Note: the PDK is modified. The flow below ran on IHP SG13G2 with a modified .lib file, in which the cells' delays, pin capacitances and power were randomly rescaled. The results are therefore not those of the original IHP SG13G2. The other PDK files (.lef, .gds, wire RC) are unchanged.

[src/rtl/pipe_skid_reg.sv]
// Two-entry pipeline register with a skid slot: out_data comes straight from the head
// register, and in_ready depends only on the registered state.
module pipe_skid_reg #(
   parameter int unsigned          WIDTH     = 16,
   parameter logic [WIDTH-1:0]     RESET_VAL = '0
) (
   input  logic             clk,
   input  logic             rst_n,
   input  logic             flush,
   input  logic             in_valid,
   input  logic [WIDTH-1:0] in_data,
   output logic             in_ready,
   output logic             out_valid,
   output logic [WIDTH-1:0] out_data,
   input  logic             out_ready,
   output logic [1:0]       occupancy
);

   // Handshake: a transfer happens on a rising edge where valid and ready are both 1.
   // The producer holds its payload until that edge; ready never depends on valid.
   // The encoding matches the entry count, so occupancy exposes the state directly.
   typedef enum logic [1:0] {
      EMPTY = 2'd0,
      ONE   = 2'd1,
      FULL  = 2'd2
   } state_t;

   state_t           state;
   state_t           state_nxt;
   logic [WIDTH-1:0] head;
   logic [WIDTH-1:0] skid;
   logic             head_load;
   logic             head_from_skid;
   logic             skid_load;
   logic             accept;
   logic             fire;

   assign in_ready  = (state != FULL);
   assign out_valid = (state != EMPTY);
   assign out_data  = head;
   assign occupancy = state;
   assign accept    = in_valid & in_ready;
   assign fire      = out_valid & out_ready;

   always_comb begin
      state_nxt      = state;
      head_load      = 1'b0;
      head_from_skid = 1'b0;
      skid_load      = 1'b0;
      if (flush) begin
         // A flush drops every entry and any same-cycle input; data registers keep their values.
         state_nxt = EMPTY;
      end else begin
         case (state)
            EMPTY: begin
               if (accept) begin
                  head_load = 1'b1;
                  state_nxt = ONE;
               end
            end
            ONE: begin
               if (accept && fire) begin
                  head_load = 1'b1;
               end else if (accept) begin
                  skid_load = 1'b1;
                  state_nxt = FULL;
               end else if (fire) begin
                  state_nxt = EMPTY;
               end
            end
            FULL: begin
               if (fire) begin
                  head_load      = 1'b1;
                  head_from_skid = 1'b1;
                  state_nxt      = ONE;
               end
            end
            default: state_nxt = EMPTY;
         endcase
      end
   end

   always_ff @(posedge clk) begin
      if (!rst_n) begin
         state <= EMPTY;
         head  <= RESET_VAL;
         skid  <= RESET_VAL;
      end else begin
         state <= state_nxt;
         if (head_load) begin
            head <= head_from_skid ? skid : in_data;
         end
         if (skid_load) begin
            skid <= in_data;
         end
      end
   end

endmodule

[config.mk]
export PLATFORM = ihp-sg13g2
export DESIGN_NAME = pipe_skid_reg
export DESIGN_NICKNAME = d
export VERILOG_FILES = /design/src/rtl/pipe_skid_reg.sv
export SDC_FILE = /design/constraint.sdc
export NUM_CORES = 1
export LEC_CHECK = 0
export BUFFER_PORTS_ARGS = -buffer_cell sg13g2_buf_2
export CAP_MARGIN = 10
export CORE_ASPECT_RATIO = 0.75
export CORE_MARGIN = 20
export CORE_UTILIZATION = 30
export DETAILED_ROUTE_END_ITERATION = 12
export GPL_ROUTABILITY_DRIVEN = 0
export LIB_FILES = /design/modified/sg13g2_stdcell_typ_1p20V_25C.lib
export PLACE_DENSITY = 0.55
export SLEW_MARGIN = 20
export SYNTH_ARGS = -nofsm -noshare
export SYNTH_HDL_FRONTEND = slang
export SYNTH_SLANG_ARGS = --single-unit
[constraint.sdc]
create_clock -name clk -period 1.5 [get_ports clk]
set_input_delay 0.15 -clock clk [delete_from_list [all_inputs] [get_ports clk]]
set_output_delay 0.15 -clock clk [all_outputs]
set_load 0.005 [all_outputs]
[ihp-sg13g2_excerpts/config.mk]
# From ihp-sg13g2/config.mk (excerpt)
# The design's config.mk overrides what is set with ?=.
export DONT_USE_CELLS += \
sg13g2_lgcp_1 \
sg13g2_sighold \
sg13g2_slgcp_1 \
sg13g2_dfrbp_2
export IO_PLACER_V ?= Metal2
export IO_PLACER_H ?= Metal3
export MIN_ROUTING_LAYER    ?= Metal2
export MAX_ROUTING_LAYER    ?= Metal5
[ihp-sg13g2_excerpts/tech.lef]
# From ihp-sg13g2/lef/sg13g2_tech.lef (excerpt)
LAYER Metal1
  TYPE ROUTING ;
  DIRECTION HORIZONTAL ;
  PITCH 0.42 ;
  WIDTH 0.16 ;
END Metal1
LAYER Metal2
  TYPE ROUTING ;
  DIRECTION VERTICAL ;
  PITCH 0.48 ;
  WIDTH 0.20 ;
END Metal2
LAYER Metal3
  TYPE ROUTING ;
  DIRECTION HORIZONTAL ;
  PITCH 0.42 ;
  WIDTH 0.20 ;
END Metal3
LAYER Metal4
  TYPE ROUTING ;
  DIRECTION VERTICAL ;
  PITCH 0.48 ;
  WIDTH 0.20 ;
END Metal4
LAYER Metal5
  TYPE ROUTING ;
  DIRECTION HORIZONTAL ;
  PITCH 0.42 ;
  WIDTH 0.20 ;
END Metal5
# From ihp-sg13g2/lef/sg13g2_stdcell.lef (excerpt)
SITE CoreSite
  CLASS CORE ;
  SIZE 0.48 BY 3.78 ;
END CoreSite
[ihp-sg13g2_excerpts/setRC.tcl]
# From ihp-sg13g2/setRC.tcl (excerpt)
# kohm/um and pF/um, for estimates until the routed wires are extracted.
set_layer_rc -layer Metal2 -resistance 2.53519E-03 -capacitance 1.69121E-04
set_layer_rc -layer Metal3 -resistance 1.54329E-03 -capacitance 1.82832E-04
set_layer_rc -layer Metal4 -resistance 6.31424E-04 -capacitance 1.66454E-04
set_layer_rc -layer Metal5 -resistance 6.84051E-04 -capacitance 8.57431E-05
set_wire_rc -signal -resistance 2.07259E-03 -capacitance 1.73072E-04
set_wire_rc -clock -resistance 2.48603E-03 -capacitance 1.44812E-04
[ihp-sg13g2_excerpts/modified/cells.lib]
/* modified .lib (not the original values) */
/* Excerpt of the modified library that the flow read. It holds, for a selection of cell families,
   the type with the most instances after synthesis of run 1. Some cells of the worst setup path
   after layout of run 1 are included. Some of that path's arcs have their delay table, with only
   the index points near the path's slews and loads. Where several tables fit an arc's edges, the
   slowest sets its delay; tables that set no delay on this path are left out. Further tables are
   examples, with their first few index points only. Other cells, attributes and tables are omitted.
   */
/* /design/modified/sg13g2_stdcell_typ_1p20V_25C.lib (modified) */
library (sg13g2_stdcell_typ_1p20V_25C) {
  delay_model : table_lookup;
  capacitive_load_unit (1,pf);
  leakage_power_unit : "1pW";
  time_unit : "1ns";
  voltage_unit : "1V";
  nom_voltage : 1.2;
  power_lut_template (POWER_7x7ds1) {
    variable_1 : input_transition_time;
    variable_2 : total_output_net_capacitance;
  }
  lu_table_template (TIMING_DELAY_7x7ds1) {
    variable_1 : input_net_transition;
    variable_2 : total_output_net_capacitance;
  }
  power_lut_template (passive_POWER_7x1ds1) {
    variable_1 : input_transition_time;
  }
  cell (sg13g2_a21oi_1) {
    area : 9.072;
    cell_leakage_power : 123.635;
    pin (Y) {
      direction : "output";
      function : "!((A1*A2)+B1)";
      max_capacitance : 0.3;
      internal_power () {
        related_pin : "B1";
        rise_power (POWER_7x7ds1) {
          index_1 ("0.0186, 0.0966, 0.174");
          index_2 ("0.001, 0.0234");
          values ( \
            "0.00138901, 0.00166615", \
            "0.00135219, 0.00151201", \
            "0.00144758, 0.00146459" \
          );
        }
      }
    }
    pin (A1) {
      direction : "input";
      capacitance : 0.00379754;
      rise_capacitance : 0.00376226;
      fall_capacitance : 0.00383282;
    }
    pin (A2) {
      direction : "input";
      capacitance : 0.00384236;
      rise_capacitance : 0.00390073;
      fall_capacitance : 0.00378398;
    }
    pin (B1) {
      direction : "input";
      capacitance : 0.00362665;
      rise_capacitance : 0.00371549;
      fall_capacitance : 0.00353782;
    }
  }
  cell (sg13g2_a221oi_1) {
    area : 14.5152;
    pin (Y) {
      direction : "output";
      function : "!((A1*A2)+(B1*B2)+C1)";
      max_capacitance : 0.3;
      timing () {
        related_pin : "B1";
        timing_sense : negative_unate;
        timing_type : combinational;
        when : "(A1 * !A2 * B2 * !C1)";
        cell_rise (TIMING_DELAY_7x7ds1) {
          index_1 ("0.0186, 0.0966");
          index_2 ("0.001, 0.0234");
          values ( \
            "0.085892, 0.266609", \
            "0.109895, 0.293355" \
          );
        }
      }
    }
    pin (A1) {
      direction : "input";
      capacitance : 0.00373785;
      rise_capacitance : 0.00370597;
      fall_capacitance : 0.00376973;
    }
    pin (A2) {
      direction : "input";
      capacitance : 0.00378311;
      rise_capacitance : 0.00384396;
      fall_capacitance : 0.00372228;
    }
    pin (B1) {
      direction : "input";
      capacitance : 0.00368491;
      rise_capacitance : 0.00367442;
      fall_capacitance : 0.00369539;
    }
    pin (B2) {
      direction : "input";
      capacitance : 0.00380594;
      rise_capacitance : 0.00388741;
      fall_capacitance : 0.00372448;
    }
    pin (C1) {
      direction : "input";
      capacitance : 0.00359843;
      rise_capacitance : 0.00369605;
      fall_capacitance : 0.00350082;
    }
  }
  cell (sg13g2_buf_1) {
    area : 7.2576;
    pin (X) {
      direction : "output";
      function : "A";
      max_capacitance : 0.3;
      timing () {
        related_pin : "A";
        timing_sense : positive_unate;
        timing_type : combinational;
        cell_rise (TIMING_DELAY_7x7ds1) {
          index_1 ("0.0186, 0.0966");
          index_2 ("0.0234, 0.039, 0.0648");
          values ( \
            "0.0887925, 0.122346, 0.177731", \
            "0.114906, 0.148514, 0.203811" \
          );
        }
      }
    }
    pin (A) {
      direction : "input";
      capacitance : 0.002535;
      rise_capacitance : 0.00256786;
      fall_capacitance : 0.00250214;
    }
  }
  cell (sg13g2_buf_2) {
    area : 9.072;
    cell_leakage_power : 208.777;
    pin (X) {
      direction : "output";
      function : "A";
      max_capacitance : 0.6;
      timing () {
        related_pin : "A";
        timing_sense : positive_unate;
        timing_type : combinational;
        cell_rise (TIMING_DELAY_7x7ds1) {
          index_1 ("0.0186, 0.0966, 0.174");
          index_2 ("0.001, 0.0468");
          values ( \
            "0.0431726, 0.0971755", \
            "0.0720015, 0.126837", \
            "0.0906544, 0.14663" \
          );
        }
      }
    }
    pin (A) {
      direction : "input";
      capacitance : 0.00293357;
      rise_capacitance : 0.00298256;
      fall_capacitance : 0.00288458;
    }
  }
  cell (sg13g2_dfrbpq_1) {
    area : 48.9888;
    cell_leakage_power : 770.879;
    pin (Q) {
      direction : "output";
      function : "IQ";
      max_capacitance : 0.3;
      timing () {
        related_pin : "CLK";
        timing_sense : non_unate;
        timing_type : rising_edge;
        cell_fall (TIMING_DELAY_7x7ds1) {
          index_1 ("0.0186, 0.0966");
          index_2 ("0.0234, 0.039");
          values ( \
            "0.259306, 0.302226", \
            "0.306098, 0.349188" \
          );
        }
      }
    }
    pin (CLK) {
      direction : "input";
      capacitance : 0.00318513;
      rise_capacitance : 0.00341475;
      fall_capacitance : 0.00291724;
      internal_power () {
        rise_power (passive_POWER_7x1ds1) {
          index_1 ("0.0186, 0.0966");
          values ( \
            "0.00927931, 0.00895482" \
          );
        }
      }
    }
    pin (D) {
      direction : "input";
      capacitance : 0.00163256;
      rise_capacitance : 0.00162096;
      fall_capacitance : 0.00164418;
    }
    pin (RESET_B) {
      direction : "input";
      capacitance : 0.00584966;
      rise_capacitance : 0.00586108;
      fall_capacitance : 0.00584014;
    }
    ff (IQ,IQN) {
      clear : "RESET_B'";
      clocked_on : "CLK";
      next_state : "D";
    }
  }
  cell (sg13g2_inv_1) {
    area : 5.4432;
    cell_leakage_power : 65.5233;
    pin (Y) {
      direction : "output";
      function : "!(A)";
      max_capacitance : 0.3;
      timing () {
        related_pin : "A";
        timing_sense : negative_unate;
        timing_type : combinational;
        cell_rise (TIMING_DELAY_7x7ds1) {
          index_1 ("0.0186, 0.0966, 0.174");
          index_2 ("0.001, 0.0234");
          values ( \
            "0.0213873, 0.0882928", \
            "0.0414267, 0.132474", \
            "0.0514377, 0.167471" \
          );
        }
      }
    }
    pin (A) {
      direction : "input";
      capacitance : 0.00349829;
      rise_capacitance : 0.00356142;
      fall_capacitance : 0.00343517;
    }
  }
  cell (sg13g2_nand2b_1) {
    area : 9.072;
    cell_leakage_power : 138.907;
    pin (Y) {
      direction : "output";
      function : "!(!A_N*B)";
      max_capacitance : 0.3;
      timing () {
        related_pin : "A_N";
        timing_sense : positive_unate;
        timing_type : combinational;
        cell_fall (TIMING_DELAY_7x7ds1) {
          index_1 ("0.0966, 0.174");
          index_2 ("0.0234, 0.039, 0.0648");
          values ( \
            "0.22787, 0.304307, 0.430323", \
            "0.252002, 0.328441, 0.454518" \
          );
        }
      }
      internal_power () {
        related_pin : "B";
        rise_power (POWER_7x7ds1) {
          index_1 ("0.0186, 0.0966");
          index_2 ("0.001, 0.0234");
          values ( \
            "0.00160929, 0.0017299", \
            "0.00149534, 0.001626" \
          );
        }
      }
    }
    pin (A_N) {
      direction : "input";
      capacitance : 0.00280272;
      rise_capacitance : 0.00284012;
      fall_capacitance : 0.00276533;
    }
    pin (B) {
      direction : "input";
      capacitance : 0.00378171;
      rise_capacitance : 0.00392964;
      fall_capacitance : 0.0036338;
    }
  }
  cell (sg13g2_nor2_1) {
    area : 7.2576;
    pin (Y) {
      direction : "output";
      function : "!(A+B)";
      max_capacitance : 0.3;
      timing () {
        related_pin : "B";
        timing_sense : negative_unate;
        timing_type : combinational;
        cell_fall (TIMING_DELAY_7x7ds1) {
          index_1 ("0.0966, 0.174, 0.3294");
          index_2 ("0.001, 0.0234, 0.039");
          values ( \
            "0.0548596, 0.152122, 0.199633", \
            "0.0692704, 0.195779, 0.251699", \
            "0.0874639, 0.26106, 0.333129" \
          );
        }
      }
    }
    pin (A) {
      direction : "input";
      capacitance : 0.00389207;
      rise_capacitance : 0.00385559;
      fall_capacitance : 0.00392855;
    }
    pin (B) {
      direction : "input";
      capacitance : 0.0037364;
      rise_capacitance : 0.00383075;
      fall_capacitance : 0.00364204;
    }
  }
  cell (sg13g2_nor2_2) {
    area : 10.8864;
    pin (Y) {
      direction : "output";
      function : "!(A+B)";
      max_capacitance : 0.3;
      timing () {
        related_pin : "A";
        timing_sense : negative_unate;
        timing_type : combinational;
        cell_rise (TIMING_DELAY_7x7ds1) {
          index_1 ("0.174, 0.3294");
          index_2 ("0.001, 0.0234");
          values ( \
            "0.0947298, 0.204127", \
            "0.112574, 0.252073" \
          );
        }
      }
    }
    pin (A) {
      direction : "input";
      capacitance : 0.00742825;
      rise_capacitance : 0.00736973;
      fall_capacitance : 0.00748677;
    }
    pin (B) {
      direction : "input";
      capacitance : 0.00717353;
      rise_capacitance : 0.00736143;
      fall_capacitance : 0.00698561;
    }
  }
  cell (sg13g2_nor3_1) {
    area : 9.072;
    cell_leakage_power : 142.626;
    pin (Y) {
      direction : "output";
      function : "!(A+B+C)";
      max_capacitance : 0.3;
    }
    pin (A) {
      direction : "input";
      capacitance : 0.00385405;
      rise_capacitance : 0.00380177;
      fall_capacitance : 0.00390633;
    }
    pin (B) {
      direction : "input";
      capacitance : 0.00386849;
      rise_capacitance : 0.00385619;
      fall_capacitance : 0.00388081;
    }
    pin (C) {
      direction : "input";
      capacitance : 0.00371041;
      rise_capacitance : 0.00380951;
      fall_capacitance : 0.00361132;
    }
  }
  cell (sg13g2_o21ai_1) {
    area : 9.072;
    cell_leakage_power : 172.23;
    pin (Y) {
      direction : "output";
      function : "!((A1+A2)*B1)";
      max_capacitance : 0.3;
      timing () {
        related_pin : "A1";
        timing_sense : negative_unate;
        timing_type : combinational;
        cell_rise (TIMING_DELAY_7x7ds1) {
          index_1 ("0.0186, 0.0966");
          index_2 ("0.001, 0.0234");
          values ( \
            "0.0741941, 0.248226", \
            "0.105837, 0.284196" \
          );
        }
      }
    }
    pin (A1) {
      direction : "input";
      capacitance : 0.00337155;
      rise_capacitance : 0.00346418;
      fall_capacitance : 0.00327892;
    }
    pin (A2) {
      direction : "input";
      capacitance : 0.0033406;
      rise_capacitance : 0.00352754;
      fall_capacitance : 0.00315366;
    }
    pin (B1) {
      direction : "input";
      capacitance : 0.00320963;
      rise_capacitance : 0.00329962;
      fall_capacitance : 0.00311964;
    }
  }
  cell (sg13g2_or2_1) {
    area : 9.072;
    cell_leakage_power : 163.151;
    pin (X) {
      direction : "output";
      function : "(A+B)";
      max_capacitance : 0.3;
      timing () {
        related_pin : "A";
        timing_sense : positive_unate;
        timing_type : combinational;
        cell_rise (TIMING_DELAY_7x7ds1) {
          index_1 ("0.0186, 0.0966");
          index_2 ("0.001, 0.0234");
          values ( \
            "0.043966, 0.095426", \
            "0.0729537, 0.124822" \
          );
        }
      }
    }
    pin (A) {
      direction : "input";
      capacitance : 0.00372781;
      rise_capacitance : 0.00371354;
      fall_capacitance : 0.00374207;
    }
    pin (B) {
      direction : "input";
      capacitance : 0.00346865;
      rise_capacitance : 0.00354693;
      fall_capacitance : 0.00339036;
    }
  }
  cell (sg13g2_tiehi) {
    area : 7.2576;
    cell_leakage_power : 61.5501;
    pin (L_HI) {
      direction : "output";
      function : "1";
    }
  }
}
Results with the modified .lib:
Use of the excerpt's cells after synthesis of run 1 --
Cells by type:
- a21oi_1 | count 35, area 317.5 um^2
- dfrbpq_1 | count 34, area 1665.6 um^2
- nand2b_1 | count 20, area 181.4 um^2
- inv_1 | count 19, area 103.4 um^2
- nor3_1 | count 17, area 154.2 um^2
- nor2_1 | count 17, area 123.4 um^2
- a221oi_1 | count 16, area 232.2 um^2
- buf_2 | count 8, area 72.6 um^2
- buf_1 | count 8, area 58.1 um^2
- or2_1 | count 3, area 27.2 um^2
- nor2_2 | count 2, area 21.8 um^2
- o21ai_1 | count 1, area 9.1 um^2
- tiehi | count 1, area 7.3 um^2
- other types (6) | count 23, area 197.7 um^2
- all cells | count 204, area 3171.5 um^2

Slew, load and delay along the final worst setup path of run 1 --
With extracted wires. A load is pins plus wire; the timer also models wire resistance, so a delay can differ from the table's value at that load.
Start of the path: kind register to register, clock arrival at the launching flip-flop 0.1687 ns
Arc by arc:
- dfrbpq_1 | arc CLK to Q, edge in and out rise to fall, wire delay to the input 0.0000 ns, input slew 0.0312 ns, fanout 7, output load 0.0336 pF, cell delay 0.2948 ns
- nand2b_1 | arc A_N to Y, edge in and out fall to fall, wire delay to the input 0.0003 ns, input slew 0.1342 ns, fanout 5, output load 0.0253 pF, cell delay 0.2486 ns
- nor2_2 | arc A to Y, edge in and out fall to rise, wire delay to the input 0.0003 ns, input slew 0.1833 ns, fanout 1, output load 0.0038 pF, cell delay 0.1097 ns
- buf_2 | arc A to X, edge in and out rise to rise, wire delay to the input 0.0000 ns, input slew 0.0852 ns, fanout 8, output load 0.0414 pF, cell delay 0.1158 ns
- buf_1 | arc A to X, edge in and out rise to rise, wire delay to the input 0.0005 ns, input slew 0.0722 ns, fanout 7, output load 0.0397 pF, cell delay 0.1415 ns
- nor2_1 | arc B to Y, edge in and out rise to fall, wire delay to the input 0.0003 ns, input slew 0.1284 ns, fanout 1, output load 0.0070 pF, cell delay 0.0903 ns
- a221oi_1 | arc B1 to Y, edge in and out fall to rise, wire delay to the input 0.0001 ns, input slew 0.0605 ns, fanout 1, output load 0.0040 pF, cell delay 0.1235 ns
At the end point: arrival time 1.2944 ns, required time 1.4952 ns, setup slack 0.2008 ns

Results with the modified .lib:
==> key figures, run 1 <==
Outcome
  – Outcome: complete, no violations

Die
  – Row count: 22
  – Die Ht: 129 µm
  – IO Count: 41
  – Die width: 159 µm
  – # Taps: 0
  – Initial Util: 32.2%
  – Core area: 9860 µm²
  – Die area: 20500 µm²

Worst hold path
  – Worst hold-check path type: input port to register

Finish
  – Antenna fix cells: 0
  – Commonest non-fill, non-tap cell in the layout: buf_2
  – # nets final: 318
  – Final instance area: 3990 µm²
  – Synth-to-layout area growth: 25.8%
  – Layout cell share with drive strength beyond 1: 17.9%
  – Most frequent cells in the layout: buf_2, a21oi_1, dfrbpq_1, tiehi, inv_1

Clock network
  – Clock latency on the worst-skew pair: 0.17 ns
  – TritonCTS clock tree: built
  – CTS root buffer: buf_4
  – H-tree Lvls: 3
  – Number of buffers created by CTS: 9
  – Cts hold-fix bufs: 0
  – Clock buffer depth: 2
  – Worst-path clk slew: 0.03 ns
  – # resized after CTS: 0
  – Postcts setup bufs: 0
  – Clk sinks: 34

Synthesis
  – XOR/XNOR Fraction of Synth Area: 0%
  – Yosys reg bits: 34
  – Post-synthesis mux area share: 0%
  – Ranking of synthesized cells by area: dfrbpq_1, a21oi_1, a221oi_1, nand2b_1, nor3_1
  – Sequential fraction of the synthesis area: 52.5%
  – Syn Std Cell Area: 3170 µm²
  – Yosys cell types: 19
  – Compound-cell area share of the yosys netlist: 18.0%
  – Synth Area per Inst: 15.5 µm²
  – Main combinational cell family by area after synthesis: simple AND/OR/NAND/NOR gates
  – Synth top area share: 52.5%
  – Cells after Synth: 204
  – Yosys warning count: 1
  – Yosys top cell by area: dfrbpq_1
  – Post-synthesis simple-gate area fraction: 21.9%

Global route
  – Vias in the first global route: 1741
  – First-pass GRT wire length: 11.2 mm
  – Largest net degree at the start of global routing: 9
  – Gr usage total: 4.98%
  – Grt total ovfl: 0
  – Initial antenna violation count: 0

Drt
  – Mean routed wirelength per cell: 23.6 µm
  – Pre-Repair DR Iteration Count: 4
  – # DRC: 0
  – Vias per cell: 5.33
  – Post-Route WL: 7.11 mm
  – Via Count: 1604
  – Antenna-violating nets left: 0
  – DRT iter0 DRCs: 68

Timing
  – Rel. slew slack: 90.8%
  – Max-fanout violation count: 0
  – PnR worst setup slack: 0.201 ns
  – Hold Slack: 0.153 ns
  – Setup_tns: 0 ns
  – Slew Limit Fails: 0
  – Tmin final: 1.30 ns
  – RSZ-0062 raised after global routing: false
  – Achievable clock frequency: 0.770 GHz
  – Final period util: 86.6%
  – Final-report hold violation count: 0
  – Final Setup Violations: 0
  – Worst-Margin Slew: 0.231 ns
  – Clock skew: 0.00473 ns

Critical path
  – Startpoint Class: register
  – CP endpoint kind: register
  – Worst-path cell chain: nand2b_1, nor2_2, buf_2, buf_1, nor2_1, a221oi_1
  – Crit path buf inv count: 2
  – Crit-path max FO: 8
  – Setup CP Type: register to register
  – Required time of the worst setup path: 1.50 ns
  – Slowest CP cell: dfrbpq_1
  – Worst path max stage delay: 0.29 ns
  – Delay-heaviest family, CP: simple AND/OR/NAND/NOR gates
  – CP arrival: 1.29 ns

Place
  – Placed standard-cell area: 3830 µm²
  – Post-DP HPWL: 5.59 mm
  – Port Buffers: 40
  – Dpl ws: 0.223 ns

Run
  – MaxCap Viol Count: 0

Pwr
  – Pwr dens: 420 nW/µm²
  – Peak VDD IR: 2.85 mV
  – P_leak: 405 nW
-- routing by layer --
metal	wire length (µm)	track usage, %
Metal4	36	0
Metal2	3620	11.8
Metal5	0	0
Metal3	3460	8.55
-- cell type report --
| class | count | area (µm²) |
|---|---|---|
| Sequential cell | 34 | 1670 |
| Inverter | 19 | 103 |
| Tie cell | 34 | 247 |
| Fill cell | 663 | 5870 |
| Clock buffer | 9 | 131 |
| Multi-Input combinational cell | 134 | 1260 |
| Timing Repair Buffer | 65 | 546 |
| Clock inverter | 6 | 32.7 |
-- through the flow --
| stage | power (mW) | cells | util, % |
|---|---|---|---|
| 2_1_floorplan | 1.15 | 237 | - |
| 3_3_place_gp | 1.23 | 286 | 38.8 |
| 3_5_place_dp | 1.23 | 286 | 38.8 |
| 4_1_cts | 1.70 | 301 | 40.5 |
| 5_1_grt | 1.76 | 301 | 40.5 |
| 6_report | 1.68 | 301 | 40.5 |
-- cell usage after synthesis --
library cell   n
a21oi_1       35
tiehi          1
nor2b_1        2
nor4_2         1
buf_1          8
o21ai_1        1
dfrbpq_1      34
nand2_1       17
or2_1          3
nor2_1        17
nor2_2         2
nor3_1        17
buf_2          8
nand2b_1      20
nand2b_2       1
nand3_1        1
a22oi_1        1
a221oi_1      16
inv_1         19
-- path summary, 6_finish.rpt --
path / startpoint / end / slack [ns] / cells past startpoint
max: occupancy[0]$_SDFFE_PP0P_ / out_data[1]$_SDFFE_PN0P_ / 0.20 / 6
min: out_ready / occupancy[1]$_SDFFE_PP0P_ / 0.15 / 2
max reg2reg: occupancy[0]$_SDFFE_PP0P_ / out_data[1]$_SDFFE_PN0P_ / 0.20 / 6
min reg2reg: skid[13]$_SDFFE_PN0P_ / skid[13]$_SDFFE_PN0P_ / 0.38 / 2
-- flip-flops by register name, summed over array words and instances, names as in the netlist --
name and flops:
occupancy 2, out_data 16, skid 16
-- logic make-up (layout without fill, tap and decap cells) --
family | after synthesis | count (layout)
other | 1 | 34
and+or+nand+nor | 81 | 81
buffers and inverters | 35 | 99
DFF | 34 | 34
AOI/OAI and AO/OA | 53 | 53
-- report_power, final --
group | switching [mW] | total, mW | internal, mW
clock network | 0.251 | 0.461 | 0.210
registers | 0.0150 | 1.08 | 1.07
logic | 0.0854 | 0.135 | 0.0494
(Power assumes the default switching activity.)
==> run 2: changes to the inputs <==
Settings changed: ABC_AREA set to 1.
Results with the modified .lib:
==> run 2 against run 1 <==
Compared with the run above:
- area after synthesis up 0.51%
- routed wire length is 14% lower
- sequential share of layout area increased by 0.31 points
- synthesized cell count is 0.49% lower
- maximum frequency grew 3.0%
- first-iteration DRC count fell by 8.8%
- worst hold slack better by 0.0021 ns
==> key figures, run 2 <==
Synthesis
  – Post-synth top flop: dfrbpq_1
  – Cell with the most instances after synthesis: a21oi_1
  – Cells after Synth: 203 (-0.49%)
  – Ranking of synthesized cells by area: dfrbpq_1, a21oi_1, and2_1, nand2b_2, o21ai_1
  – Yosys reg bits: 34 (unchanged)
  – Yosys cell types: 22 (+3)
  – Yosys top cell by area: dfrbpq_1
  – Yosys warning count: 1 (unchanged)
  – Syn Std Cell Area: 3190 µm² (+0.51%)
  – Sequential fraction of the synthesis area: 52.2% (-0.27 points)
  – Synth top area share: 52.2% (-0.27 points)
  – Top cells by count, synth: a21oi_1, dfrbpq_1, and2_1, inv_1, o21ai_1
  – Synth Area per Inst: 15.7 µm² (+1.0%)

Global route
  – Gr usage total: 4.32% (-0.65 points)
  – Grt total ovfl: 0 (unchanged)
  – Vias in the first global route: 1628 (-6.5%)
  – First-pass GRT wire length: 9.73 mm (-13%)
  – Largest net degree at the start of global routing: 9 (unchanged)
  – Initial antenna violation count: 0 (unchanged)

Die
  – Die area: 20600 µm² (+0.37%)
  – Row count: 22 (unchanged)
  – Initial Util: 32.3% (+0.17 points)
  – IO Count: 41 (unchanged)
  – Die width: 159 µm (+0.19%)
  – Core area: 9860 µm² (unchanged)
  – # Taps: 0 (unchanged)
  – Die Ht: 129 µm (+0.18%)

Critical path
  – R2r setup slk: 0.24 ns (+0.04 ns)
  – CP endpoint kind: register
  – Path depth of the worst reg2reg path: 7 (+1)
  – R2R Path Start: occupancy[1]$_SDFFE_PP0P_
  – Required time of the worst setup path: 1.53 ns (+0.03 ns)
  – Crit-path max FO: 7 (-1)
  – Startpoint Class: register
  – Setup CP Type: register to register
  – Reg2Reg Capture Point: out_data[6]$_SDFFE_PN0P_
  – CP arrival: 1.29 ns (about the same)

Finish
  – Most frequent cells in the layout: a21oi_1, buf_2, dfrbpq_1, tiehi, inv_1
  – Final Non-Filler Cells: 295 (-2.0%)
  – Commonest non-fill, non-tap cell in the layout: a21oi_1
  – Reg area: 1670 µm² (unchanged)
  – # nets final: 312 (-1.9%)
  – Final Util: 40.2% (-0.29 points)
  – Synth-to-layout area growth: 24.2%
  – Multi-input logic area: 1260 µm² (-0.29%)
  – Layout cell share with drive strength beyond 1: 21.7% (+3.8 points)
  – Fill cell total of the finished layout: 651 (-1.8%)
  – Antenna fix cells: 0 (unchanged)

Clock network
  – Clock buffer depth: 2 (unchanged)
  – CTS root buffer: buf_4
  – Postcts setup bufs: 0 (unchanged)
  – Number of buffers created by CTS: 9 (unchanged)
  – Clk sinks: 34 (unchanged)
  – Clock latency on the worst-skew pair: 0.17 ns (about the same)
  – # resized after CTS: 0 (unchanged)
  – Worst-path clk slew: 0.03 ns (about the same)
  – Cts hold-fix bufs: 0 (unchanged)
  – TritonCTS clock tree: built
  – H-tree Lvls: 3 (unchanged)

Timing
  – Worst-Margin Slew: 0.195 ns (-0.0362 ns)
  – Achievable clock frequency: 0.793 GHz (+3.0%)
  – Final Setup Violations: 0 (unchanged)
  – RSZ-0062 raised after global routing: false
  – Max-fanout violation count: 0 (unchanged)
  – Tmin final: 1.26 ns (-0.0376 ns)
  – Slew Limit Fails: 0 (unchanged)
  – Setup_tns: 0 ns (unchanged)
  – Rel. slew slack: 92.2% (+1.4 points)
  – Clock skew: 0.00315 ns (-0.00159 ns)
  – PnR worst setup slack: 0.238 ns (+0.0376 ns)
  – Final-report hold violation count: 0 (unchanged)
  – Final period util: 84.1% (-2.5 points)

Worst hold path
  – Worst hold-check path type: input port to register
  – Worst hold path endpoint: skid[13]$_SDFFE_PN0P_
  – Hold path start: in_data[13]
  – WHS Path Cells: 3 (+1)

Drt
  – Antenna-violating nets left: 0 (unchanged)
  – DRT iter0 DRCs: 62 (-8.8%)
  – Metal4 wire length: 22 µm (-39%)
  – Post-Route WL: 6.11 mm (-14%)
  – Pre-Repair DR Iteration Count: 3 (-1)
  – DRT Metal2 WL: 3.16 mm (-13%)
  – Via Count: 1481 (-7.7%)
  – Vias per cell: 5.02 (-5.8%)
  – Mean routed wirelength per cell: 20.7 µm (-12%)
  – # DRC: 0 (unchanged)
  – DR WL Metal3: 2.92 mm (-15%)

Outcome
  – Outcome: complete, no violations

Pwr
  – Pwr dens: 428 nW/µm² (+1.8%)
  – P_leak: 415 nW (+2.6%)
  – Peak VDD IR: 3.59 mV (+26%)
  – Design Power: 1.69 mW (+1.1%)

Place
  – Dpl ws: 0.245 ns (+0.0216 ns)
  – Post-DP HPWL: 4.87 mm (-13%)
  – Placed cells: 280 (-2.1%)
  – Port Buffers: 40 (unchanged)

Run
  – MaxCap Viol Count: 0 (unchanged)
-- run 2: how the worst max path moves through the flow --
| stage | from | to | slack [ns] |
|---|---|---|---|
| final | occupancy[1]$_SDFFE_PP0P_ | out_data[6]$_SDFFE_PN0P_ | 0.24 |
| after floorplan | occupancy[0]$_SDFFE_PP0P_ | out_data[10]$_SDFFE_PN0P_ | 0.42 |
| after detailed placement | occupancy[1]$_SDFFE_PP0P_ | out_data[6]$_SDFFE_PN0P_ | 0.24 |
| after CTS | occupancy[1]$_SDFFE_PP0P_ | out_data[6]$_SDFFE_PN0P_ | 0.22 |
| after global placement | occupancy[1]$_SDFFE_PP0P_ | out_data[10]$_SDFFE_PN0P_ | 0.28 |
| after global routing | occupancy[0]$_SDFFE_PP0P_ | out_data[0]$_SDFFE_PN0P_ | 0.13 |
-- run 2: final cells by class --
class	instances	share of cell area, %
flip-flops and latches	34	42.1
multi-input cells	132	31.8
repair buffers	58	12.5
tie cells	34	6.23
clock buffers	9	3.30
inverters	22	3.25
clock inverters	6	0.825
-- run 2: cells by family after synthesis --
family,synth area share [%]
other,0.228
buffers and inverters,7.97
flip-flops,52.2
AO/OA/AOI/OAI,23.5
AND/OR/NAND/NOR,16.1
-- run 2: per-stage QoR --
stage | hold slack (ns) | instance area (µm²)
5_1_grt | 0.146 | 3960
3_5_place_dp | 0.335 | 3800
3_3_place_gp | 0.340 | 3800
6_report | 0.155 | 3960
2_1_floorplan | 0.226 | 3430
4_1_cts | 0.144 | 3960
-- run 2: worst max-delay path, stage by stage (launching register included) --
cell      delay, ns
dfrbpq_1       0.29
inv_2          0.08
nand3_1        0.19
a21oi_2        0.22
inv_4          0.06
buf_1          0.15
nand2b_2       0.06
and2_1         0.08
-- run 2: layer usage --
metal   GRT usage, %  share of wire, %  vias to the layer above
Metal2          10.4                52                      631
Metal1             -                 -                      844
Metal4             0              0.36                        0
Metal5             0                 0                        -
Metal3          7.35                48                        6
-- run 2: power breakdown --
part	switching, mW	total [mW]	internal, mW
clock network	0.247	0.457	0.210
registers	0.0115	1.08	1.07
logic	0.0948	0.158	0.0637
total	0.353	1.69	1.34
==> run 3: changes to the inputs <==
Settings changed: ABC_AREA 1 to 0, PLACE_DENSITY 0.55 to 0.57.
Clock period 1.5 ns to 1 ns, I/O delays scaled along.
Results with the modified .lib:
==> run 3 against run 2 <==
Compared with the run above:
- the flow now finishes with violations (setup timing)
- setup slack got worse by 0.28 ns
- flip-flop and latch count unchanged
- count of clock-buffer cells in the layout unchanged
- sequential power increased by 50%
- highest routed layer unchanged
==> key figures, run 3 (same netlist as run 1, synthesis figures left out) <==
Outcome
  – Outcome: finished with violations
  – Failing checks: setup timing

Finish
  – # nets final: 337 (+8.0%)
  – Final Util: 46.0% (+5.8 points)
  – Fill cell total of the finished layout: 641 (-1.5%)
  – Synth-to-layout area growth: 42.8%
  – Final instance area: 4530 µm² (+14%)
  – Antenna fix cells: 0 (unchanged)
  – Commonest non-fill, non-tap cell in the layout: buf_2
  – Layout cell share with drive strength beyond 1: 35.0% (+13 points)
  – Most frequent cells in the layout: buf_2, a21oi_1, tiehi
  – Final Non-Filler Cells: 320 (+8.5%)

Drt
  – # DRC: 0 (unchanged)
  – Mean routed wirelength per cell: 22.6 µm (+9.1%)
  – DR WL Metal3: 3.52 mm (+20%)
  – Metal4 wire length: 104 µm (+370%)
  – Post-Route WL: 7.23 mm (+18%)
  – Pre-Repair DR Iteration Count: 4 (+1)
  – DRT iter0 DRCs: 59 (-4.8%)
  – Via Count: 1646 (+11%)
  – DRT Metal2 WL: 3.61 mm (+14%)
  – Vias per cell: 5.14 (+2.5%)
  – Antenna-violating nets left: 0 (unchanged)

Critical path
  – Crit-path max FO: 8 (+1)
  – Setup CP Type: register to register
  – CP arrival: 1.05 ns (-0.24 ns)
  – R2r setup slk: -0.04 ns (-0.28 ns)
  – Worst path max stage delay: 0.24 ns (-0.05 ns)
  – Required time of the worst setup path: 1.00 ns (-0.53 ns)
  – CP endpoint kind: register
  – Startpoint Class: register
  – Worst-path cell chain: nand2b_1, buf_4, nor2_2, buf_2, buf_8, buf_1, nor2_1, a221oi_1
  – Slowest CP cell: dfrbpq_2

Place
  – Dpl ws: -0.0646 ns (-0.309 ns)
  – Port Buffers: 40 (unchanged)
  – Post-DP HPWL: 5.61 mm (+15%)
  – Placed cells: 300 (+7.1%)
  – Placed standard-cell area: 4140 µm² (+9.0%)

Die
  – IO Count: 41 (unchanged)
  – Core area: 9860 µm² (unchanged)
  – Row count: 22 (unchanged)
  – Initial Util: 32.2% (-0.17 points)
  – Die width: 159 µm (-0.19%)
  – # Taps: 0 (unchanged)
  – Die Ht: 129 µm (-0.18%)
  – Die area: 20500 µm² (-0.37%)

Clock network
  – Clock buffer depth: 2 (unchanged)
  – Cts hold-fix bufs: 0 (unchanged)
  – Clock latency on the worst-skew pair: 0.17 ns (about the same)
  – CTS root buffer: buf_4
  – Worst-path clk slew: 0.03 ns (about the same)
  – TritonCTS clock tree: built
  – Clk sinks: 34 (unchanged)
  – Number of buffers created by CTS: 9 (unchanged)
  – H-tree Lvls: 3 (unchanged)

Pwr
  – Pwr dens: 560 nW/µm² (+31%)
  – Peak VDD IR: 10.5 mV (+190%)
  – Design Power: 2.54 mW (+50%)
  – P_leak: 381 nW (-8.2%)

Global route
  – First-pass GRT wire length: 11.3 mm (+16%)
  – Gr usage total: 5.07% (+0.74 points)
  – Vias in the first global route: 1826 (+12%)
  – Initial antenna violation count: 0 (unchanged)
  – Largest net degree at the start of global routing: 9 (unchanged)
  – Grt total ovfl: 0 (unchanged)

Timing
  – Slew Limit Fails: 0 (unchanged)
  – Final period util: 104% (+20 points)
  – Clock skew: 0.00214 ns (-0.00100 ns)
  – Final Setup Violations: 15 (+15)
  – Hold Slack: 0.113 ns (-0.0425 ns)
  – Tmin final: 1.04 ns (-0.217 ns)
  – RSZ-0062 raised after global routing: true
  – Achievable clock frequency: 0.957 GHz (+21%)
  – Max-fanout violation count: 0 (unchanged)
  – Final-report hold violation count: 0 (unchanged)
  – Setup_tns: -0.205 ns (-0.205 ns)
  – PnR worst setup slack: -0.0445 ns (-0.283 ns)
  – Rel. slew slack: 93.6% (+1.4 points)
  – Worst-Margin Slew: 0.160 ns (-0.0347 ns)

Run
  – MaxCap Viol Count: 0 (unchanged)

Worst hold path
  – Worst hold-check path type: input port to register
## run 3: cell count changes in the layout (fill, tap and decap cells not counted), moves of 14 or more
cell | before | now
nand2b_1 | 6 | 20
o21ai_1 | 16 | 1
a221oi_1 | 0 | 16
a21oi_1 | 65 | 34
nand2_2 | 0 | 16
and2_1 | 22 | 0
## run 3: final timing paths
check	startpoint	endpoint	cells after the start
max	occupancy[0]$_SDFFE_PP0P_	out_data[15]$_SDFFE_PN0P_	8
min	in_data[2]	skid[2]$_SDFFE_PN0P_	3
max reg2reg	occupancy[0]$_SDFFE_PP0P_	out_data[15]$_SDFFE_PN0P_	8
min reg2reg	skid[15]$_SDFFE_PN0P_	skid[15]$_SDFFE_PN0P_	2
## run 3: final cells by class
class / instances / area [µm²] / share of cell area (%)
inverter: 19 / 103 / 2.28
sequential: 34 / 1670 / 36.8
timing repair buffer: 84 / 922 / 20.3
clock inverter: 6 / 32.7 / 0.721
clock buffer: 9 / 131 / 2.88
multi-input combinational: 134 / 1430 / 31.5
tie: 34 / 247 / 5.45
## run 3: power breakdown
part           switching (mW)  internal, mW
sequential             0.0195          1.60
clock                   0.361         0.315
combinational           0.146        0.0974
total                   0.527          2.01
## run 3: metal layers
layer   GRT usage [%]  vias up  part of all wire (%)
Metal3           8.73       16                    49
Metal4              0        0                   1.4
Metal1              -      917                     -
Metal5              0        -                     0
Metal2           12.0      713                    50
## run 3: repair_timing
item / CTS / global route
setup endpoints to repair: 16 / 32
resized for setup: 14 / 11
gates cloned: 0 / 0
setup buffers: 5 / 1
pin swaps: 7 / 16
## run 3: critical path, delay by kind of cell, from the launching register on
kind            cells  cell delay [ns]
compound gates      1             0.10
simple gates        3             0.25
buf+inv             4             0.27
flops               1             0.24
